File: src/rtl/drone_pkg.sv
// Shared types for the drone control slice: RC link monitor states, flight-state
// FSM states and a small saturating-increment helper used by the counters.
package drone_pkg;

    localparam logic [1:0] ST_NO_LINK  = 2'd0;
    localparam logic [1:0] ST_ACQUIRE  = 2'd1;
    localparam logic [1:0] ST_LOCKED   = 2'd2;
    localparam logic [1:0] ST_FAILSAFE = 2'd3;

    typedef enum logic [1:0] {
        NO_LINK  = ST_NO_LINK,
        ACQUIRE  = ST_ACQUIRE,
        LOCKED   = ST_LOCKED,
        FAILSAFE = ST_FAILSAFE
    } link_state_t;

    typedef enum logic [2:0] {
        FLT_DISARMED = 3'd0,
        FLT_ARMED    = 3'd1,
        FLT_TAKEOFF  = 3'd2,
        FLT_FLYING   = 3'd3,
        FLT_LANDING  = 3'd4,
        FLT_FAILSAFE = 3'd5
    } flight_state_t;

    function automatic logic [7:0] sat_inc8(input logic [7:0] value);
        return (value == 8'hFF) ? value : value + 8'd1;
    endfunction

endpackage

File: src/rtl/link_watchdog.sv
// Frame watchdog: counts clk cycles since the last kick, saturating at TIMEOUT_CYCLES;
// timeout is asserted while the count sits at the limit.
module link_watchdog #(
    parameter int TIMEOUT_CYCLES = 1000
) (
    input  logic clk,
    input  logic reset,
    input  logic kick,
    output logic timeout
);

    localparam int CNT_W = $clog2(TIMEOUT_CYCLES + 1);
    localparam logic [CNT_W-1:0] LIMIT = CNT_W'(TIMEOUT_CYCLES);

    logic [CNT_W-1:0] count;

    always_ff @(posedge clk or posedge reset) begin
        if (reset) begin
            count <= '0;
        end else if (kick) begin
            count <= '0;
        end else if (count != LIMIT) begin
            count <= count + CNT_W'(1);
        end
    end

    assign timeout = (count == LIMIT);

endmodule

File: src/rtl/rc_link_monitor.sv
// RC receiver link monitor: acquires lock after consecutive good frames, drops to
// failsafe on frame loss or a burst of bad frames, and counts CRC errors.
module rc_link_monitor
    import drone_pkg::*;
#(
    parameter int ACQUIRE_FRAMES = 4,
    parameter int TIMEOUT_CYCLES = 1000,
    parameter int BAD_LIMIT      = 3
) (
    input  logic       clk,
    input  logic       reset,
    input  logic       frame_valid,
    input  logic       frame_crc_ok,
    output logic       reciverenable,
    output logic       failsafe,
    output logic [1:0] link_state,
    output logic [7:0] frame_err_cnt
);

    localparam logic [7:0] ACQ_TARGET = 8'(ACQUIRE_FRAMES);
    localparam logic [7:0] BAD_TARGET = 8'(BAD_LIMIT);

    link_state_t state, state_nxt;
    logic [7:0]  good_cnt, good_cnt_nxt;
    logic [7:0]  bad_cnt, bad_cnt_nxt;
    logic        good_frame, bad_frame;
    logic        wd_timeout, timeout_evt;

    assign good_frame = frame_valid && frame_crc_ok;
    assign bad_frame  = frame_valid && !frame_crc_ok;

    link_watchdog #(
        .TIMEOUT_CYCLES(TIMEOUT_CYCLES)
    ) u_watchdog (
        .clk    (clk),
        .reset  (reset),
        .kick   (good_frame),
        .timeout(wd_timeout)
    );

    // A good frame on the cycle the watchdog expires keeps the link alive.
    assign timeout_evt = wd_timeout && !good_frame;

    always_comb begin
        state_nxt    = state;
        good_cnt_nxt = good_cnt;
        bad_cnt_nxt  = bad_cnt;
        case (state)
            NO_LINK: begin
                if (good_frame) begin
                    state_nxt    = ACQUIRE;
                    good_cnt_nxt = 8'd1;
                end
            end
            ACQUIRE: begin
                if (bad_frame || timeout_evt) begin
                    state_nxt    = NO_LINK;
                    good_cnt_nxt = '0;
                end else if (good_frame) begin
                    if (good_cnt + 8'd1 >= ACQ_TARGET) begin
                        state_nxt    = LOCKED;
                        good_cnt_nxt = '0;
                        bad_cnt_nxt  = '0;
                    end else begin
                        good_cnt_nxt = good_cnt + 8'd1;
                    end
                end
            end
            LOCKED: begin
                if (good_frame) begin
                    bad_cnt_nxt = '0;
                end else if (timeout_evt || (bad_frame && (bad_cnt + 8'd1 >= BAD_TARGET))) begin
                    state_nxt   = FAILSAFE;
                    bad_cnt_nxt = '0;
                end else if (bad_frame) begin
                    bad_cnt_nxt = bad_cnt + 8'd1;
                end
            end
            FAILSAFE: begin
                if (good_frame) begin
                    state_nxt    = ACQUIRE;
                    good_cnt_nxt = 8'd1;
                end
            end
            default: begin
                state_nxt    = NO_LINK;
                good_cnt_nxt = '0;
                bad_cnt_nxt  = '0;
            end
        endcase
    end

    always_ff @(posedge clk or posedge reset) begin
        if (reset) begin
            state         <= NO_LINK;
            good_cnt      <= '0;
            bad_cnt       <= '0;
            frame_err_cnt <= '0;
        end else begin
            state    <= state_nxt;
            good_cnt <= good_cnt_nxt;
            bad_cnt  <= bad_cnt_nxt;
            if (bad_frame) begin
                frame_err_cnt <= sat_inc8(frame_err_cnt);
            end
        end
    end

    assign reciverenable = (state == LOCKED);
    assign failsafe      = (state == FAILSAFE);
    assign link_state    = state;

endmodule
File: config.mk
export PLATFORM = ihp-sg13g2
export DESIGN_NAME = rc_link_monitor
export DESIGN_NICKNAME = d
export VERILOG_FILES = /design/src/rtl/drone_pkg.sv /design/src/rtl/link_watchdog.sv /design/src/rtl/rc_link_monitor.sv
export SDC_FILE = /design/constraint.sdc
export NUM_CORES = 1
export LEC_CHECK = 0
export ABC_AREA = 1
export BUFFER_PORTS_ARGS = -buffer_cell sg13g2_buf_2
export CAP_MARGIN = 20
export CORE_ASPECT_RATIO = 1.25
export CORE_MARGIN = 20
export CORE_UTILIZATION = 50
export DETAILED_ROUTE_END_ITERATION = 6
export PLACE_DENSITY_LB_ADDON = 0.08
export SYNTH_ARGS = -nofsm -noshare
export SYNTH_HDL_FRONTEND = slang
export SYNTH_HIERARCHICAL = 1
export SYNTH_SLANG_ARGS = --single-unit
File: constraint.sdc
create_clock -name clk -period 1.3 [get_ports clk]
set_input_delay 0.13 -clock clk [delete_from_list [all_inputs] [get_ports clk]]
set_output_delay 0.13 -clock clk [all_outputs]
set_load 0.1 [all_outputs]
* After elaboration in Yosys (flattened, before gate mapping)
Index checks and enable logic that the tools add are counted.
** Cells by class
- Bitwise logic cells :: 1
- Equality and inequality tests :: 15
- Add/subtract/negate cells :: 4
- $lt $le $gt $ge :: 2
- Reductions and logical operators :: 17
- Multiplexer cells :: 21
** Operators with widths (count)
- $mux W8 :: 10
- $pmux W8 S2 :: 2
- $add A8 B1 Y8 const B :: 3
- $mux W10 :: 2
- $mux W2 :: 6
- $add A10 B1 Y10 const B :: 1
- $eq A10 B10 Y1 const B :: 1
- $ne A10 B10 Y1 const B :: 1
- $reduce_and A5 Y1 :: 2
- $eq A8 B8 Y1 const B :: 1
- $ge A8 B2 Y1 const B :: 1
- $ge A8 B3 Y1 const B :: 1
- $ne A2 B2 Y1 const B :: 4
- $ne A3 B3 Y1 const B :: 2
- $pmux W2 S3 :: 1
- $reduce_bool A2 Y1 :: 3
- $eq A2 B2 Y1 const B :: 2
- $logic_and A1 B1 Y1 :: 4
- $ne A2 B1 Y1 const B :: 2
- $ne A4 B1 Y1 const B :: 1
- $reduce_and A3 Y1 :: 1
- $eq A2 B1 Y1 const B :: 1
- $logic_not A1 Y1 :: 2
- $logic_not A2 Y1 :: 1
- 4 further kinds :: 5
** Word-level totals
- Output and inout bits :: 12
- Input port bits :: 4
- Bits in registers :: 36
- Word-level logic and storage cells :: 65

* Logic depth before layout (Yosys ltp)
Gate-level depths: netlist (run 1).
- Word-level depth :: 7
- Depth in mapped cells :: 16
- Mapped depth without buffers :: 16

* By module
The synthesis (run 1) kept the hierarchy.
** Modules (own cells, without submodules)
- rc_link_monitor :: area each 1879.7 sq um, instances 1, sequential area each 979.8 sq um, cells each 124
- link_watchdog :: area each 852.8 sq um, instances 1, sequential area each 489.9 sq um, cells each 53

* Worst setup path after synthesis (run 1)
No wires, ideal clock.
- Path type :: reg-to-reg
- From :: register state[1] (netlist: link_state[1])
- To :: register bad_cnt[1]
- Data arrival time :: 1574 ps
- Path buffers :: 0
- Path slack :: -397 ps
- Stages on the path, launching flop included :: 10
- Setup time :: 123 ps
- Data required time :: 1177 ps
- Clock period less this slack :: 1697 ps
- Path through :: dfrbpq_1 -> inv_1 -> nor2_2 -> inv_1 -> a22oi_1 -> nand2_2 -> inv_2 -> nand2_1 -> xnor2_1 -> a21oi_1
** On the way
- Longest elaborated chain between the ends :: 3
- Elaborated cells on any way between the ends :: 9
- Classes of those cells :: 6 x eq/ne; 1 x mux; 2 x reduce/logical
** RTL lines
- start: declaration :: RTL line rc_link_monitor.sv:23 : link_state_t state, state_nxt;
- start signal: assignment :: RTL line rc_link_monitor.sv:100 : state <= state_nxt;
- $eq A2 B2 Y1 *
- via reciverenable :: RTL line rc_link_monitor.sv:14 : output logic reciverenable,
- $ne A4 B1 Y1 (no line) or $reduce_bool A2 Y1 (tied branches)
- $reduce_and A5 Y1 (no line)
- end signal: assignment :: RTL line rc_link_monitor.sv:102 : bad_cnt <= bad_cnt_nxt;
- end: declaration :: RTL line rc_link_monitor.sv:25 : logic [7:0] bad_cnt, bad_cnt_nxt;
The timed path passes the listed nets; every way through them passes the cells marked *.
A chain may end at the register's enable or synchronous reset.

* Worst setup path in the final report (run 1)
- From :: register u_watchdog.count[4]
- To :: register bad_cnt[1]
** On the way
- Longest elaborated chain between the ends :: 6
- Elaborated cells on any way between the ends :: 10
- Classes of those cells :: 3 x eq/ne; 3 x mux; 4 x reduce/logical
** RTL lines
- start: declaration :: RTL line link_watchdog.sv:15 : logic [CNT_W-1:0] count;
- start signal: assignment :: RTL line link_watchdog.sv:23 : count <= count + CNT_W'(1);
- $eq A10 B10 Y1 * :: RTL line link_watchdog.sv:27 : assign timeout = (count == LIMIT);
- via wd_timeout :: RTL line rc_link_monitor.sv:27 : logic wd_timeout, timeout_evt;
- $logic_and A1 B1 Y1 * :: RTL line rc_link_monitor.sv:42 : assign timeout_evt = wd_timeout && !good_frame;
- $logic_or A1 B1 Y1 :: RTL line rc_link_monitor.sv:72 : end else if (timeout_evt || (bad_frame && (bad_cnt + 8'd1 >= BAD_TARGET))) begin
- $mux W8 :: RTL line rc_link_monitor.sv:72
- $mux W8 :: RTL line rc_link_monitor.sv:70 : if (good_frame) begin
- $pmux W8 S2 :: RTL line rc_link_monitor.sv:48 : case (state)
Marked as above.

==> summary.md, run 1 <==
| Metric | Value |
|---|---|
| Nets | `232` |
| Max-fanout violation count | `0` |
| Number of tapcells | `0` |
| Crit-path max FO | `4` |
| CTS tree | `built` |
| Number of global-route vias before repair | `1220` |
| Delay of the slowest critical-path stage | `190 ps` |
| Net Count, Synth | `181` |
| Cell Pwr Density | `1030 nW/µm²` |
| Leading area contributor after synthesis | `dfrbpq_1` |
| Global placement routability congestion | `0.481` |
| WP data required | `1400 ps` |
| Synth Cell Area | `2730 µm²` |
| Worst-Skew Late Latency | `220 ps` |
| YS warnings | `4` |
| Max Cap Viol | `0` |
| Slowest CP cell | `dfrbpq_2` |
| Avg Synthesized Cell Area | `15.4 µm²` |
| PnR Total Power | `0.00341 W` |
| Most common cell in the netlist | `dfrbpq_1` |
| Total number of vias | `1266` |
| I/O Buffers | `15` |
| Final Max Slew Viols | `0` |
| R2R Path End | `bad_cnt[1]` |
| Synth top area cells | `dfrbpq_1 (54%), nand2_1 (6.9%), nor2_1 (6.6%)` |
| DR DRC count | `0` |
| Detailed placement HPWL | `3170 µm` |
| Share of Yosys cell area claimed by the top area cell type | `53.8%` |
| HP Class | `primary input to flop` |
| Worst setup path start | `u_watchdog/count[4]` |
| CP top delay family | `simple AND/OR/NAND/NOR gates` |
| Synthesized flop and latch total | `30` |
| Final setup viols | `0` |
| Gr ovfl total | `0` |
| Data arrival, critical path | `1360 ps` |
| CTS max path bufs | `2` |
| Root buffer cell | `buf_4` |
| Number of distinct library cells after synthesis | `23` |
| Setup TNS | `0 ps` |
| Die height | `123 µm` |
| Fin crit period | `1260 ps` |
| Hold_sp | `frame_crc_ok` |
| First-pass GRT wire length | `7060 µm` |
| Run status | `completed` |
| RR Startpoint | `u_watchdog/count[4]` |
| Row Count | `21` |
| Flop2flop setup slack | `40 ps` |
| Worst Path Buf+Inv | `3` |
| Starting DRT DRC Count | `47` |
| 1st-pass router iterations | `4` |
| Clock sinks | `30` |
| # IOs | `16` |
| GRT Resource Usage Total | `5.12%` |
| Syn Inst Count | `177` |
| DP Cell Count | `202` |
| Fin Hold WS | `185 ps` |
| Worst Setup Path Type | `flop to flop` |
| Antenna violations before repair | `0` |
| CP Capture Type | `flop` |
| DR vias/cell | `5.46` |
| Tightest Pin Transition | `237 ps` |
| Placeable Area | `5220 µm²` |
| Tcrit/Tclk final | `97.3%` |
| Worst VDD drop | `10.7 mV` |
| Ys flop type | `dfrbpq_1` |
| Worst Reg-to-Reg Cells | `12` |
| Final Hold Fails | `0` |
| Area growth syn-to-layout | `21.0%` |
| Remaining antenna violation count | `0` |
| Finished Layout Cells | `232` |
| CTS Hold Bufs | `0` |
| RSZ-0062 raised after global routing | `true` |
| Hold Path End | `frame_err_cnt[0]` |
| Leak | `135 nW` |
| Share of cells above drive strength 1 | `31.5%` |
| Clock transition at path regs | `40 ps` |
| Largest net degree at the start of global routing | `9` |
| Total wire length | `4410 µm` |
| Die Wd | `106 µm` |
| Most frequent cells after synthesis | `dfrbpq_1 (30), inv_1 (27), nand2_1 (26)` |
| Die area | `13000 µm²` |
| Setup Skew | `7.42 ps` |
| CTS buffer count | `9` |
| Crit path cell chain | `inv_2 > nand4_1 > nor2_2 > inv_2 > a21oi_2 > nand2_1 > a22oi_1 > nand2_2 > inv_4 > nand2_2 > xnor2_1 > a21oi_1` |
| Crit start category | `flop` |
| Max-slew headroom | `90.5%` |
| Avg WL per Cell | `19.0 µm` |
| Max Clk Rate | `0.791 GHz` |
| Antenna diodes | `0` |
| Hold depth | `4` |
| Sequential area share after synthesis | `53.8%` |
| Starting Density | `52.3%` |
| Number of H-tree levels | `3` |
cells by family after synthesis:
family / Yosys count / share of synthesized area, %
simple gates: 90 / 28.4
xor+xnor: 11 / 5.84
buf+inv: 31 / 6.44
flops: 30 / 53.8
mux: 1 / 0.664
compound gates: 14 / 4.91
registers in the layout (all words and copies together), names as in the netlist:
name,cells
frame_err_cnt,8
good_cnt,2
link_state,2
u_watchdog/count,10
bad_cnt,8
worst register-to-register path, delay by kind of cell (launching register included):
| kind | cells | stage delay [ps] |
|---|---|---|
| AOI/OAI and AO/OA | 3 | 250 |
| xor gates and xnor gates | 1 | 90 |
| buffers and inverters | 3 | 120 |
| DFF | 1 | 190 |
| and+or+nand+nor | 5 | 500 |
layout by cell type (no fill, tap or decap), drive strengths merged:
cell    netlist  routed
a21oi         8       8
a22oi         1       1
and3          1       1
buf           1      54
dfrbpq       30      30
inv          30      32
mux2          1       1
nand2        32      32
nand2b        1       1
nand3         6       6
nand4         3       3
nor2         27      27
nor2b         8       8
nor3         12      12
o21ai         5       5
xnor2         9       9
xor2          2       2
cell type report:
| type | instances | area (µm²) |
|---|---|---|
| multi-input cells | 116 | 1130 |
| flip-flops and latches | 30 | 1490 |
| fillers | 282 | 1910 |
| clock buffers | 13 | 160 |
| repair buffers | 41 | 330 |
| inverters | 30 | 181 |
| clock inverters | 2 | 10.9 |
timing repair:
item                                    in CTS  in global routing
resized for setup                            2                 22
pin swaps                                    1                 13
endpoints found under the setup margin       2                  8
setup buffers                               11                  6
how the worst max path moves through the flow:
stage | end | slack (ps) | cells after the start
after global placement | link_state[1] | 40 | 13
final | bad_cnt[1] | 40 | 12
after floorplan | bad_cnt[1] | -140 | 9
after global routing | bad_cnt[1] | -30 | 17
after detailed placement | bad_cnt[1] | 6 | 12
after CTS | bad_cnt[1] | 20 | 12
layer usage:
| metal | vias to the layer above | GRT usage (%) | routed length, µm |
|---|---|---|---|
| Metal5 | - | 0 | 0 |
| Metal4 | 0 | 0.181 | 212 |
| Metal3 | 38 | 6.84 | 1650 |
| Metal2 | 550 | 14.3 | 2540 |
| Metal1 | 678 | - | - |
report_power, final:
group | switching [W] | internal (W)
Clock | 0.000228 | 0.000292
Combinational | 0.000859 | 0.000319
Sequential | 0.000116 | 0.00159
Total | 0.00120 | 0.00220
per-stage QoR:
step           util [%]  worst slack [ps]  instance area, µm²
3_5_place_dp       56.7              6.00                2960
5_1_grt            63.3             -31.0                3310
6_report           63.3              35.4                3310
2_1_floorplan         -              -137                2750
3_3_place_gp       56.7              37.5                2960
4_1_cts            61.6              19.3                3220
Note: power is estimated with default switching activity, not from simulation.
==> run 2: changes to the inputs <==
Settings changed: PLACE_DENSITY set to 0.82, PLACE_DENSITY_LB_ADDON 0.08 to not set.
==> summary.md, run 2 (synthesized netlist as in run 1, its figures left out) <==
| Metric | Value |
|---|---|
| Multi-input combinational cell area | `1110 µm²` |
| Net Sw Frac | `35.6%` |
| Gr ovfl total | `0` |
| Clock transition at path regs | `40 ps` |
| Worst-Skew Late Latency | `230 ps` |
| # IOs | `16` |
| Max-slew headroom | `91.0%` |
| Largest register FFs | `10` |
| Commonest non-fill, non-tap cells in the layout | `inv_1 (25), nand2_1 (23), nor2_1 (23), dfrbpq_1 (23)` |
| CTS Hold Bufs | `0` |
| DR vias/cell | `5.62` |
| CTS max path bufs | `2` |
| Detailed placement HPWL | `3040 µm` |
| Starting Density | `52.3%` |
| Crit path cell chain | `nand2_2 > inv_2 > nand4_1 > nor2_2 > inv_2 > a21oi_2 > buf_2 > o21ai_1 > nand2_2 > inv_4 > buf_1 > a21oi_1` |
| Leak | `137 nW` |
| DRT Metal2 WL | `2450 µm` |
| Metal4 wire length | `97 µm` |
| Sequential Area | `1480 µm²` |
| Pint | `0.00219 W` |
| CP Capture Type | `flop` |
| Share of cells above drive strength 1 | `27.1%` |
| CTS buffer count | `9` |
| Clock sinks | `30` |
| Final Instance Area | `3190 µm²` |
| DR DRC count | `0` |
| Clk pwr share | `15.7%` |
| Most flops, register | `u_watchdog/count` |
| Number of global-route vias before repair | `1178` |
| WP data required | `1400 ps` |
| Die area | `13000 µm²` |
| Worst Setup Path Type | `flop to flop` |
| NetSw | `0.00121 W` |
| GRT Resource Usage Total | `5.04%` |
| Worst VDD drop | `6.00 mV` |
| Row Count | `21` |
| Die height | `123 µm` |
| Area growth syn-to-layout | `16.8%` |
| Fin Hold WS | `187 ps` |
| Metal3 WL post-DR | `1640 µm` |
| 1st-pass router iterations | `4` |
| Slowest CP cell | `dfrbpq_2` |
| Final core utilization | `61.1%` |
| I/O Buffers | `15` |
| Tightest Pin Transition | `226 ps` |
| Data arrival, critical path | `1380 ps` |
| Nets | `220` |
| First-pass GRT wire length | `6860 µm` |
| Antenna diodes | `0` |
| Fin crit period | `1280 ps` |
| Placeable Area | `5220 µm²` |
| RSZ-0062 raised after global routing | `true` |
| CP top delay family | `simple AND/OR/NAND/NOR gates` |
| Antenna violations before repair | `0` |
| CTS tree | `built` |
| HP Class | `primary input to async pin` |
| Delay of the slowest critical-path stage | `200 ps` |
| Die Wd | `106 µm` |
| Finished Layout Cells | `221` |
| Flop2flop setup slack | `20 ps` |
| Total number of vias | `1242` |
| Final Hold Fails | `0` |
| Max Cap Viol | `0` |
| DP Cell Count | `199` |
| Seq pwr share | `50.3%` |
| Remaining antenna violation count | `0` |
| Commonest non-fill, non-tap cell in the layout | `inv_1` |
| Root buffer cell | `buf_4` |
| Worst Path Buf+Inv | `5` |
| Tcrit/Tclk final | `98.2%` |
| Setup Skew | `8.55 ps` |
| Run status | `completed` |
| Dpl cell area | `2940 µm²` |
| Largest net degree at the start of global routing | `9` |
| Number of tapcells | `0` |
| Starting DRT DRC Count | `62` |
| Avg WL per Cell | `18.9 µm` |
| Max Clk Rate | `0.783 GHz` |
| Comb pwr share | `34.0%` |
| Max-fanout violation count | `0` |
| Crit-path max FO | `5` |
| Largest regs | `u_watchdog/count: 10 flops, bad_cnt: 8 flops, frame_err_cnt: 8 flops` |
| PnR Total Power | `0.00340 W` |
| Fillers | `295` |
| Global placement routability congestion | `0.500` |
| Number of H-tree levels | `3` |
| Final Max Slew Viols | `0` |
| Cell Pwr Density | `1060 nW/µm²` |
| Final setup viols | `0` |
| Crit start category | `flop` |
| Total wire length | `4190 µm` |
run 2: cell types whose count changed in the layout (fill, tap and decap cells not counted):
cell,delta
a21oi_2,-1
nor2_2,-2
nand2_2,-2
buf_1,-10
buf_2,-1
inv_2,-1
inv_1,+1
nor2_1,+2
dfrbpq_2,-6
nand2_1,+2
a21oi_1,+1
dfrbpq_1,+6
run 2: what timing repair did:
item / CTS / global route
pin swaps: 0 / 5
endpoints found under the setup margin: 2 / 4
hold endpoints to repair: 0 / 0
setup buffers: 0 / 6
resized for setup: 2 / 9
run 2: routing by layer:
layer	share of wire, %	global-route usage, %	up-vias
Metal5	0	0	-
Metal4	2.3	0	0
Metal3	39	7.39	25
Metal2	58	13.4	557
Metal1	-	-	660
run 2: cell type report:
cell class | instances | share of cell area [%]
clock buffers | 14 | 5.23
clock inverters | 2 | 0.341
inverters | 30 | 5.63
multi-input cells | 116 | 34.8
flip-flops and latches | 30 | 46.4
repair buffers | 29 | 7.56
run 2: stage by stage:
stage | setup TNS (ps) | worst slack [ps]
floorplan | -235 | -137
finish | 0 | 23.3
detailed placement | 0 | 6.27
global route | -197 | -52.2
CTS | 0 | 7.49
global placement | 0 | 52.7
run 2: worst paths after layout:
| check | from | end | depth (start not counted) |
|---|---|---|---|
| min in group clk | frame_crc_ok | frame_err_cnt[7] | 4 |
| max in group asynchronous | reset | frame_err_cnt[0] | 3 |
| worst min-delay path | reset | u_watchdog/count[0] | 2 |
| worst min register to register | bad_cnt[7] | bad_cnt[7] | 1 |
| worst max register to register | u_watchdog/count[6] | bad_cnt[1] | 12 |
| worst max-delay path | u_watchdog/count[6] | bad_cnt[1] | 12 |
run 2: power by group through the flow:
stage               clock network [W]  registers, W  logic (W)
CTS                          0.000546       0.00171    0.00113
detailed placement                  0       0.00172    0.00113
global route                 0.000596       0.00173    0.00124
finish                       0.000535       0.00171    0.00116
global placement                    0       0.00171    0.00112
floorplan                           0       0.00208   0.000531
